$ cat config.mk
export PLATFORM = ihp-sg13g2
export DESIGN_NAME = pipe_stage_reg
export DESIGN_NICKNAME = d
export VERILOG_FILES = /design/src/rtl/pipe_stage_reg.sv
export SDC_FILE = /design/constraint.sdc
export NUM_CORES = 1
export LEC_CHECK = 0
export ABC_AREA = 1
export BUFFER_PORTS_ARGS = -buffer_cell sg13g2_buf_1
export CORE_MARGIN = 17
export CORE_UTILIZATION = 45
export CTS_CLUSTER_SIZE = 5
export DETAILED_ROUTE_END_ITERATION = 10
export PLACE_DENSITY = 0.69
export SLEW_MARGIN = 10
export SYNTH_ARGS = -nofsm -noshare
export SYNTH_HDL_FRONTEND = slang
export SYNTH_SLANG_ARGS = --single-unit
$ cat constraint.sdc
create_clock -name clk -period 9 [get_ports clk]
set_input_delay 0.9 -clock clk [delete_from_list [all_inputs] [get_ports clk]]
set_output_delay 0.9 -clock clk [all_outputs]
set_load 0.01 [all_outputs]
$ cat src/rtl/pipe_stage_reg.sv
// Two-entry pipeline stage register (main + skid) carrying MIPS-style hazard metadata.
// Outputs come straight from the main register; the skid entry absorbs one beat of backpressure.
module pipe_stage_reg #(
  parameter int DATA_W = 32,
  parameter int TNEW_W = 5
) (
  input  logic              clk,
  input  logic              reset,
  input  logic              flush,
  input  logic              in_valid,
  output logic              in_ready,
  input  logic [31:0]       in_pc,
  input  logic [31:0]       in_instr,
  input  logic [4:0]        in_exc,
  input  logic [4:0]        in_wa,
  input  logic [TNEW_W-1:0] in_tnew,
  input  logic [DATA_W-1:0] in_data,
  output logic              out_valid,
  input  logic              out_ready,
  output logic [31:0]       out_pc,
  output logic [31:0]       out_instr,
  output logic [4:0]        out_exc,
  output logic [4:0]        out_wa,
  output logic [TNEW_W-1:0] out_tnew,
  output logic [DATA_W-1:0] out_data
);

  typedef struct packed {
    logic [31:0]       pc;
    logic [31:0]       instr;
    logic [4:0]        exc;
    logic [4:0]        wa;
    logic [TNEW_W-1:0] tnew;
    logic [DATA_W-1:0] data;
  } entry_t;

  entry_t m_q, m_d, s_q, s_d;
  logic   m_vld_q, m_vld_d, s_vld_q, s_vld_d;
  entry_t in_e;
  logic   in_fire, out_fire;

  function automatic logic [TNEW_W-1:0] tnew_dec(input logic [TNEW_W-1:0] t);
    return (t == '0) ? '0 : t - TNEW_W'(1);
  endfunction

  function automatic entry_t age(input entry_t e);
    entry_t r;
    r      = e;
    r.tnew = tnew_dec(e.tnew);
    return r;
  endfunction

  assign in_ready = ~s_vld_q;
  assign in_fire  = in_valid & in_ready;
  assign out_fire = m_vld_q & out_ready;

  // A faulting instruction must never write the register file.
  always_comb begin
    in_e.pc    = in_pc;
    in_e.instr = in_instr;
    in_e.exc   = in_exc;
    in_e.wa    = (in_exc != 5'd0) ? 5'd0 : in_wa;
    in_e.tnew  = tnew_dec(in_tnew);
    in_e.data  = in_data;
  end

  always_comb begin
    m_d     = m_q;
    s_d     = s_q;
    m_vld_d = m_vld_q;
    s_vld_d = s_vld_q;
    if (flush) begin
      m_d     = '0;
      s_d     = '0;
      m_vld_d = 1'b0;
      s_vld_d = 1'b0;
    end else if (!m_vld_q || out_fire) begin
      // in_fire cannot coincide with a valid skid entry since in_ready is low then.
      if (s_vld_q) begin
        m_d     = age(s_q);
        m_vld_d = 1'b1;
        s_d     = '0;
        s_vld_d = 1'b0;
      end else if (in_fire) begin
        m_d     = in_e;
        m_vld_d = 1'b1;
      end else begin
        m_d     = '0;
        m_vld_d = 1'b0;
      end
    end else begin
      m_d = age(m_q);
      if (s_vld_q) begin
        s_d = age(s_q);
      end else if (in_fire) begin
        s_d     = in_e;
        s_vld_d = 1'b1;
      end
    end
  end

  always_ff @(posedge clk or posedge reset) begin
    if (reset) begin
      m_q     <= '0;
      s_q     <= '0;
      m_vld_q <= 1'b0;
      s_vld_q <= 1'b0;
    end else begin
      m_q     <= m_d;
      s_q     <= s_d;
      m_vld_q <= m_vld_d;
      s_vld_q <= s_vld_d;
    end
  end

  // Empty main register is held all-zero, so a bubble reads as a nop.
  assign out_valid = m_vld_q;
  assign out_pc    = m_q.pc;
  assign out_instr = m_q.instr;
  assign out_exc   = m_q.exc;
  assign out_wa    = m_q.wa;
  assign out_tnew  = m_q.tnew;
  assign out_data  = m_q.data;

endmodule
# [Yosys cells after proc, flatten, opt, wreduce, memory -nomap -nowiden]
# Cells that the tools add are included.
[op_classes] addsub=3 eq_ne=2 n_mux=19 n_bitwise=3 n_reduce_logical=10
[op_table] operator="111-bit 2-to-1 mux" count=9
[op_table] operator="5-bit 2-to-1 mux" count=4
[op_table] operator="5-bit logical NOT" count=3
[op_table] operator="5-bit by 1-bit subtractor with 5-bit output, second input constant" count=3
[op_table] operator="1-bit 2-to-1 mux" count=6
[op_table] operator="5-bit nonzero test" count=1
[op_table] operator="3-bit by 2-bit inequality test with 1-bit output, second input constant" count=1
[op_table] operator="3-bit inequality test, second input constant" count=1
[op_table] operator="3-bit AND reduction" count=1
[op_table] operator="3-bit nonzero test" count=1
[op_table] operator="1-bit bitwise AND" count=2
[op_table] operator="2-bit AND reduction" count=1
[op_table] operator="2-bit nonzero test" count=1
[op_table] operator="1-bit logical NOT" count=1
[op_table] operator="1-bit logical OR" count=1
[op_table] operator="1-bit inverter" count=1
[totals] regBits=224 inputBits=116

# [Logic depth before layout (Yosys ltp)]
# Gate-level depths: netlist (run 1).
[logic_depth] depth_word=6 ltp_mapped=9 depth_no_buf=8

# [Worst setup path before layout (run 1)]
# OpenSTA, ideal clock, no wires.
[synth_timing] path_kind="in2reg" startpoint="input out_ready" endpoint="register s_q[43] (netlist bit)" arrival_ns=1.567 required_ns=8.872 slack_ns=7.306 stages=8 path_buffers=3 cell_sequence="nor2b_2 -> nand2_2 -> o21ai_1 -> buf_8 -> buf_16 -> buf_16 -> nand2_2 -> o21ai_1"
[synth_between] elab_chain_cells=4 elab_cells_between_ends=7 classes_between="eq/ne (2); mux (2); bitwise (1); reduce/logical (2)"
[synth_lines] item="start, declared" line_no="19" source="input logic out_ready,"
[synth_lines] item="1-bit bitwise AND *" line_no="55" source="assign out_fire = m_vld_q & out_ready;"
[synth_lines] item="1-bit logical OR *" line_no="77" source="end else if (!m_vld_q || out_fire) begin"
[synth_lines] item="3-bit by 2-bit inequality test with 1-bit output (no source line), or another cell as far along"
[synth_lines] item="3-bit AND reduction (no source line) or 111-bit 2-to-1 mux (tied branches)"
[synth_lines] item="end signal, assigned" line_no="105" source="s_q <= '0;"
[synth_lines] item="end signal, assigned" line_no="110" source="s_q <= s_d;"
[synth_lines] item="end, declared" line_no="37" source="entry_t m_q, m_d, s_q, s_d;"
# Mark *: on every way between the ends. The rest lies on a longest branch, timed or not.
# A chain may end at the register's enable or synchronous reset.

# [Worst setup path after layout (run 1)]
[layout_timing] startpoint="input out_ready" endpoint="register s_q[70] (netlist bit)"
# Same word-level chain as after synthesis.

==> results.json, run 1 <==
{
  "status": "finished clean",
  "tapCellCount": 0,
  "antenna_left": 0,
  "ys_seq_elements": 224,
  "p_leak_nw": 1210,
  "drt-total-wl_um": 38800,
  "finalSetupViolCount": 0,
  "clk_pin_slew_worst_paths_ps": 20,
  "ys_warn_count": 1,
  "syn_to_final_growth_pct": 22.8,
  "crit_path_max_incr_delay_ps": 370,
  "io_buffers": 228,
  "wl_per_cell_um": 27.4,
  "synthTopCellsByCount": "nand2_1 (252), dfrbpq_1 (224), o21ai_1 (215)",
  "vdd_drop_max_v": 0.00397,
  "worstMarginPinSlew_ps": 420,
  "crit_arrival_ps": 2900,
  "first_pass_iters": 4,
  "crit_top_cell": "buf_1",
  "synth_top_area_share_pct": 60.2,
  "wl_metal2_um": 20200,
  "start_util_pct": 46.2,
  "startpoint_type": "input pin",
  "crit_chain": "buf_1, nor2b_2, nand2_2, o21ai_1, buf_1, buf_1, buf_1, buf_1, buf_1, nand2_2, o21ai_1",
  "synth_cell_types": 19,
  "holdWs_ps": 285,
  "via_count": 8328,
  "wl_metal4_um": 445,
  "grt_pass1_wl_um": 60200,
  "p_clk_share_pct": 43.7,
  "p_per_area_mw_per_mm2": 122,
  "hp-class": "register to register",
  "synth_top_cell_by_area": "dfrbpq_1",
  "cap_violations": 0,
  "pin_count": 229,
  "grt_max_degree": 9,
  "final_nets": 1532,
  "synth_flop_cell": "dfrbpq_1",
  "path_class": "input pin to register",
  "min_path_cells": 2,
  "slew_viol_final": 0,
  "cp_max_fo": 8,
  "ys_top_cells_by_area": "dfrbpq_1 (60%), o21ai_1 (11%), nand2_1 (10%)",
  "cts_htree_levels": 3,
  "setup_tns_ps": 0,
  "synth_nets": 1182,
  "core.rowCount": 52,
  "rsz0062_at_grt": "false",
  "netlist_area_mm2": 0.0182,
  "cts_setup_buffers": 0,
  "r2r_slack_ps": 6630,
  "synthMostInstantiatedCell": "nand2_1",
  "post_cts_resized": 0,
  "cts_buffer_depth": 3,
  "slew_headroom_pct": 83.2,
  "cts_buffers": 54,
  "finalCriticalPeriod_ps": 2720,
  "dieHeight_um": 235,
  "fmax_mhz": 367,
  "grt.total_usage_pct": 9.13,
  "yosysSeqAreaShare_pct": 60.2,
  "dieArea_mm2": 0.0553,
  "dr_wl_metal3_um": 18200,
  "sequentialPowerShare_pct": 51.7,
  "finalCritPeriodShare_pct": 30.3,
  "place_hpwl_um": 30000,
  "maxUsedRoutingLayer": "Metal5",
  "min_from": "out_instr[15]",
  "power_switching_uw": 446,
  "p_comb_share_pct": 4.6,
  "antenna_cells": 0,
  "syn_inst": 1066,
  "crit_path_end_kind": "register",
  "cts_root_buf": "buf_8",
  "routed_via_density": 5.87,
  "avgSynthCellArea_um2": 17.1,
  "finalHoldViolations": 0,
  "grt_overflow": 0,
  "power.total_mw": 2.72,
  "drt-initial-drc-count": 371,
  "fin_worst_skew_ps": 4.29,
  "cts.sinks": 224,
  "slowest_stage": "o21ai_1",
  "postCtsHoldBufs": 0,
  "die_w_um": 235,
  "required_ps": 9180,
  "p_sw_share_pct": 16.4,
  "finish.utilization_pct": 56.7,
  "reg2reg_to": "s_q[70]",
  "core-area_mm2": 0.0394,
  "r2r_start": "s_vld_q",
  "p_int_mw": 2.28,
  "grt_pass1_vias": 8978,
  "reg2reg_depth": 10,
  "hold_end": "out_instr[15]",
  "antenna_found_initial": 0,
  "gp_congestion": 0.541,
  "cts_tree": "done",
  "drive_above_1_share_pct": 7.05,
  "clk_latency_ps": 310,
  "drc_errors": 0,
  "drv_fanout": 0
}
[through the flow]
step	setup slack (ps)	cells	cell area [um^2]
3_5_place_dp	6000	1360	20000
5_1_grt	6160	1418	22400
3_3_place_gp	6090	1360	20000
6_report	6280	1418	22400
4_1_cts	6320	1418	22400
2_1_floorplan	4100	1066	18200
[worst max path at each step]
stage                    from  slack, ps          end
finish              out_ready       6280      s_q[70]
global route        out_ready       6160      s_q[56]
CTS                 out_ready       6320      s_q[70]
detailed placement  out_ready       6000      s_q[56]
global placement    out_ready       6090      s_q[53]
floorplan               reset       4100  out_data[0]
[critical path: cells and delay by family]
family | cells | cell delay [ps]
buffers and inverters | 6 | 1290
AOI/OAI and AO/OA | 2 | 420
and+or+nand+nor | 3 | 290
[cells by family (layout without fill, tap and decap cells)]
logic type             Yosys count  after routing  share of synthesized area, %
flip-flops                     224            224                          60.2
XOR/XNOR                         4              4                         0.319
buffers and inverters          197            549                          8.70
AND/OR/NAND/NOR                325            325                          14.0
AO/OA/AOI/OAI                  316            316                          16.7
[routing by layer]
layer	up-vias	track usage, %
Metal1	4411	-
Metal2	3812	21.6
Metal3	103	15.5
Metal4	2	0
Metal5	-	0
[sequential cells by signal, summed over array words and instances (netlist names)]
| signal | cells |
|---|---|
| out_valid | 1 |
| s_vld_q | 1 |
| out_wa | 5 |
| out_pc | 32 |
| out_exc | 5 |
| s_q | 111 |
| out_tnew | 5 |
| out_data | 32 |
| out_instr | 32 |
[power by group through the flow]
stage                     registers, mW  clock network [mW]  logic, mW
final                              1.41                1.19      0.125
after global routing               1.41                1.24      0.140
after CTS                          1.41                1.20      0.126
after detailed placement           1.42                   0      0.125
after global placement             1.42                   0      0.124
after floorplan                    1.43                   0     0.0746
[cell usage in the layout (no fill, tap or decap)]
master / instances
a22oi_1: 101
buf_1: 368
buf_16: 48
buf_8: 9
dfrbpq_1: 224
inv_1: 123
inv_4: 1
nand2_1: 252
nand2_2: 41
nand2b_1: 2
nand3_1: 8
nand4_1: 3
nor2_1: 10
nor2b_1: 8
nor2b_2: 1
o21ai_1: 215
xnor2_1: 4
[cell type report]
type	count	area [um^2]
fill	2120	17100
sequential	224	11000
multi-input combinational	645	5660
timing repair buffer	368	2670
clock buffer	57	2390
inverter	123	675
clock inverter	1	5.44
Power figures use the tool's default switching activity.
==> run 2: changes to the inputs <==
==> constraint.sdc (replaced) <==
create_clock -name clk -period 2.8 [get_ports clk]
set_input_delay 0.28 -clock clk [delete_from_list [all_inputs] [get_ports clk]]
set_output_delay 0.28 -clock clk [all_outputs]
set_load 0.01 [all_outputs]
==> results.json, run 2 (synthesis results as in run 1) <==
{
  "drt-total-wl_um": 39500,
  "vdd_drop_max_v": 0.0185,
  "top_register": "s_q",
  "slew_viol_final": 0,
  "core.rowCount": 52,
  "clk_pin_slew_worst_paths_ps": 20,
  "finalHoldViolations": 0,
  "fmax_mhz": 568,
  "p_per_area_mw_per_mm2": 388,
  "mostFrequentLayoutCells": "buf_1 (373), nand2_1 (252), dfrbpq_1 (224), o21ai_1 (215), inv_1 (122)",
  "io_buffers": 228,
  "path_class": "register to register",
  "cts_htree_levels": 3,
  "final_common_cell": "buf_1",
  "largest_register_ffs": 111,
  "p_sw_share_pct": 16.3,
  "postCtsHoldBufs": 0,
  "grt_overflow": 0,
  "first_pass_iters": 5,
  "core-area_mm2": 0.0394,
  "gp_congestion": 0.548,
  "crit_chain": "nor2b_2, nand2_2, o21ai_1, buf_8, buf_1, nand2_1, o21ai_1",
  "drc_errors": 0,
  "p_clk_share_pct": 43.6,
  "via_count": 8396,
  "critical_path.startpoint": "out_valid",
  "sequentialPowerShare_pct": 51.6,
  "finish.utilization_pct": 57.1,
  "grt_pass1_vias": 8921,
  "min_from": "in_instr[13]",
  "antenna_cells": 0,
  "post_cts_resized": 0,
  "worstMarginPinSlew_ps": 802,
  "cap_violations": 0,
  "clk_latency_ps": 310,
  "hp-class": "input pin to register",
  "register_area_mm2": 0.0110,
  "syn_to_final_growth_pct": 23.7,
  "cts_setup_buffers": 0,
  "required_ps": 2970,
  "cp_top_family": "compound AO/OA/AOI/OAI gates",
  "antenna_left": 0,
  "fin_worst_skew_ps": 8.21,
  "p_int_mw": 7.33,
  "status": "finished clean",
  "slowest_stage": "o21ai_1",
  "r2r_start": "out_valid",
  "power.total_mw": 8.76,
  "cts_buffers": 54,
  "cts.sinks": 224,
  "drv_fanout": 0,
  "crit_top_cell": "o21ai_1",
  "die_w_um": 235,
  "slew_headroom_pct": 68.0,
  "cts_root_buf": "buf_8",
  "rsz0062_at_grt": "false",
  "power_switching_mw": 1.43,
  "finalCritPeriodShare_pct": 62.9,
  "start_util_pct": 46.2,
  "path_buf_inv": 2,
  "wl_per_cell_um": 27.6,
  "setup_tns_ps": 0,
  "cts_tree": "done",
  "final_nets": 1545,
  "place_hpwl_um": 30700,
  "grt_max_degree": 9,
  "grt.total_usage_pct": 9.26,
  "startpoint_type": "register",
  "cts_buffer_depth": 3,
  "multi_input_area_mm2": 0.00566,
  "crit_path_max_incr_delay_ps": 640,
  "n_fill_cell": 2101,
  "drt-initial-drc-count": 458,
  "grt_pass1_wl_um": 60600,
  "finalSetupViolCount": 0,
  "p_leak_nw": 1200,
  "finalCriticalPeriod_ps": 1760,
  "cp_max_fo": 8,
  "pin_count": 229,
  "crit_arrival_ps": 1930,
  "crit_path_end_kind": "register",
  "p_comb_share_pct": 4.8,
  "routed_via_density": 5.87,
  "tapCellCount": 0,
  "dieHeight_um": 235,
  "drive_above_1_share_pct": 7.62,
  "dieArea_mm2": 0.0553,
  "antenna_found_initial": 0
}
[run 2: changes by cell type in the layout (fill, tap and decap cells not counted), sizes merged]
cell | previous run | this run
buf | 425 | 438
[run 2: worst paths after layout]
| path | to | slack [ps] | cells past startpoint |
|---|---|---|---|
| min in group asynchronous | s_q[4] | 450 | 3 |
| max | s_q[78] | 1040 | 7 |
| min | s_q[60] | 150 | 3 |
| max in group asynchronous | out_pc[18] | 1740 | 5 |
| min reg2reg | out_data[26] | 280 | 2 |
| max reg2reg | s_q[78] | 1040 | 7 |
[run 2: final cells by class]
type | count | area share, %
clock buffer | 57 | 10.6
clock inverter | 1 | 0.0242
inverter | 123 | 3.00
multi-input combinational | 645 | 25.1
sequential | 224 | 48.7
timing repair buffer | 381 | 12.6
[run 2: metal layers]
metal   global-route usage, %  wire length [um]  share of wire [%]  vias to the layer above
Metal3                   15.6             18500                 47                      122
Metal1                      -                 -                  -                     4438
Metal5                      0                 0                  0                        -
Metal2                   22.1             20300                 51                     3836
Metal4                      0               678                1.7                        0
[run 2: worst reg2reg max path, stage by stage (launching register included)]
cell and delay, ps:
dfrbpq_1 180, nor2b_2 150, nand2_2 110, o21ai_1 640, buf_8 240, buf_1 170, nand2_1 80, o21ai_1 50
[run 2: stage by stage]
stage | cell area (um^2) | instances | hold slack, ps | setup WS [ps]
final | 22500 | 1431 | 149 | 1040
after global routing | 22500 | 1431 | 130 | 791
after CTS | 22500 | 1431 | 125 | 935
after detailed placement | 20100 | 1373 | 280 | 831
after global placement | 20100 | 1373 | 277 | 903
after floorplan | 18200 | 1066 | 267 | 390
[run 2: power by group through the flow]
stage	sequential, mW	clock (mW)	combinational [mW]
after floorplan	4.57	0	0.240
after global placement	4.55	0	0.415
after detailed placement	4.55	0	0.420
after CTS	4.52	3.84	0.424
after global routing	4.53	3.97	0.469
final	4.52	3.82	0.419
==> run 3: changes to the inputs <==
--- a/config.mk
+++ b/config.mk
@@ -11,7 +11,7 @@
 export CORE_UTILIZATION = 45
 export CTS_CLUSTER_SIZE = 5
 export DETAILED_ROUTE_END_ITERATION = 10
-export PLACE_DENSITY = 0.69
+export PLACE_DENSITY = 0.72
 export SLEW_MARGIN = 10
 export SYNTH_ARGS = -nofsm -noshare
 export SYNTH_HDL_FRONTEND = slang
==> constraint.sdc (replaced) <==
create_clock -name clk -period 1.5 [get_ports clk]
set_input_delay 0.15 -clock clk [delete_from_list [all_inputs] [get_ports clk]]
set_output_delay 0.15 -clock clk [all_outputs]
set_load 0.01 [all_outputs]
==> results.json, run 3 (synthesis results as in run 1) <==
{
  "worstMarginPinSlew_ps": 284,
  "fin_cells": 1457,
  "finalSetupViolCount": 0,
  "final_common_cell": "buf_1",
  "cts_tree": "done",
  "start_util_pct": 46.2,
  "syn_to_final_growth_pct": 25.5,
  "die_w_um": 235,
  "r2r_start": "out_valid",
  "top_register": "s_q",
  "antenna_found_initial": 0,
  "setup_tns_ps": 0,
  "finalCriticalPeriod_ps": 1320,
  "slew_headroom_pct": 88.7,
  "grt_pass1_wl_um": 60600,
  "drv_fanout": 0,
  "drc_errors": 0,
  "mostFrequentLayoutCells": "buf_1 (370), nand2_1 (252), dfrbpq_1 (224), o21ai_1 (215), inv_1 (122)",
  "startpoint_type": "register",
  "p_leak_nw": 1190,
  "hold_end": "s_q[5]",
  "core.rowCount": 52,
  "drt-initial-drc-count": 485,
  "cp_max_fo": 8,
  "min_from": "in_data[5]",
  "largest_register_ffs": 111,
  "required_ps": 1670,
  "dieHeight_um": 235,
  "first_pass_iters": 5,
  "pin_count": 229,
  "io_buffers": 228,
  "path_class": "register to register",
  "place_hpwl_um": 30400,
  "crit_path_max_incr_delay_ps": 170,
  "crit_chain": "nor2b_2, nand2_2, o21ai_1, buf_4, buf_4, buf_1, nand2_1, o21ai_1",
  "power.total_mw": 16.3,
  "holdWs_ps": 25.5,
  "antenna_cells": 0,
  "dr_wl_metal3_um": 18200,
  "grt_max_degree": 9,
  "clk_latency_ps": 310,
  "reg2reg_to": "s_q[21]",
  "status": "finished clean",
  "hp-class": "input pin to register",
  "fmax_mhz": 760,
  "cts_root_buf": "buf_8",
  "crit_path_end_kind": "register",
  "slowest_stage": "dfrbpq_1",
  "finalHoldViolations": 0,
  "wl_metal2_um": 20000,
  "routed_via_density": 5.88,
  "cts_htree_levels": 3,
  "wl_per_cell_um": 26.8,
  "finish.utilization_pct": 58.0,
  "finalCritPeriodShare_pct": 87.7,
  "tapCellCount": 0,
  "grt.total_usage_pct": 9.22,
  "grt_pass1_vias": 8976,
  "drt-total-wl_um": 39000,
  "vdd_drop_max_v": 0.0289,
  "fin_worst_skew_ps": 5.04,
  "min_path_cells": 3,
  "reg2reg_depth": 8,
  "rsz0062_at_grt": "false",
  "wl_metal4_um": 788,
  "gp_congestion": 0.543,
  "cap_violations": 0,
  "via_count": 8572,
  "core-area_mm2": 0.0394,
  "clk_pin_slew_worst_paths_ps": 20,
  "placed_cells": 1398,
  "grt_overflow": 0,
  "cts_buffer_depth": 3,
  "antenna_left": 0,
  "r2r_slack_ps": 180,
  "crit_arrival_ps": 1480,
  "final_nets": 1571,
  "dieArea_mm2": 0.0553,
  "drive_above_1_share_pct": 9.40,
  "slew_viol_final": 0,
  "p_per_area_mw_per_mm2": 715,
  "cts_buffers": 54,
  "cts.sinks": 224
}
-- run 3: cell types whose count changed in the layout (fill, tap and decap cells not counted), moves of 3 or more --
cell | before | now
buf_2 | 4 | 23
buf_1 | 373 | 370
buf_8 | 12 | 16
buf_4 | 1 | 6
-- run 3: critical path: cells and delay by family (launching register included) --
family                 cells  cell delay (ps)
buffers and inverters      3              440
AND/OR/NAND/NOR            3              350
AO/OA/AOI/OAI              2              210
flip-flops                 1              170
-- run 3: what timing repair did --
action                                 4_1_cts  5_1_grt
hold buffers                                 1        0
resized for setup                            0        0
endpoints found under the hold margin        1        0
setup buffers                                0        0
-- run 3: cell type report --
cell class	count	area (um^2)
clock inverters	1	5.44
clock buffers	57	2390
multi-input cells	645	5660
fillers	2084	16600
repair buffers	407	3160
inverters	123	680
flip-flops and latches	224	11000
-- run 3: routing by layer --
| metal | share of wire [%] | vias up | GRT usage, % |
|---|---|---|---|
| Metal1 | - | 4485 | - |
| Metal2 | 51 | 3936 | 22.1 |
| Metal3 | 47 | 151 | 15.4 |
| Metal4 | 2.0 | 0 | 0 |
| Metal5 | 0 | - | 0 |
-- run 3: how the worst max path moves through the flow --
stage,startpoint,to,slack (ps)
floorplan,reset,out_data[0],160
global placement,out_ready,s_q[87],260
detailed placement,out_valid,s_q[21],190
CTS,out_valid,s_q[87],170
global route,out_valid,s_q[87],80
finish,out_valid,s_q[21],180
-- run 3: power breakdown --
part	internal, mW	switching (mW)
sequential	8.36	0.0736
clock	5.05	2.05
combinational	0.288	0.519
-- run 3: per-stage QoR --
stage	setup slack [ps]	instance area (um^2)
6_report	185	22900
5_1_grt	78.6	22900
4_1_cts	170	22900
3_5_place_dp	187	20500
3_3_place_gp	258	20500
2_1_floorplan	157	18200
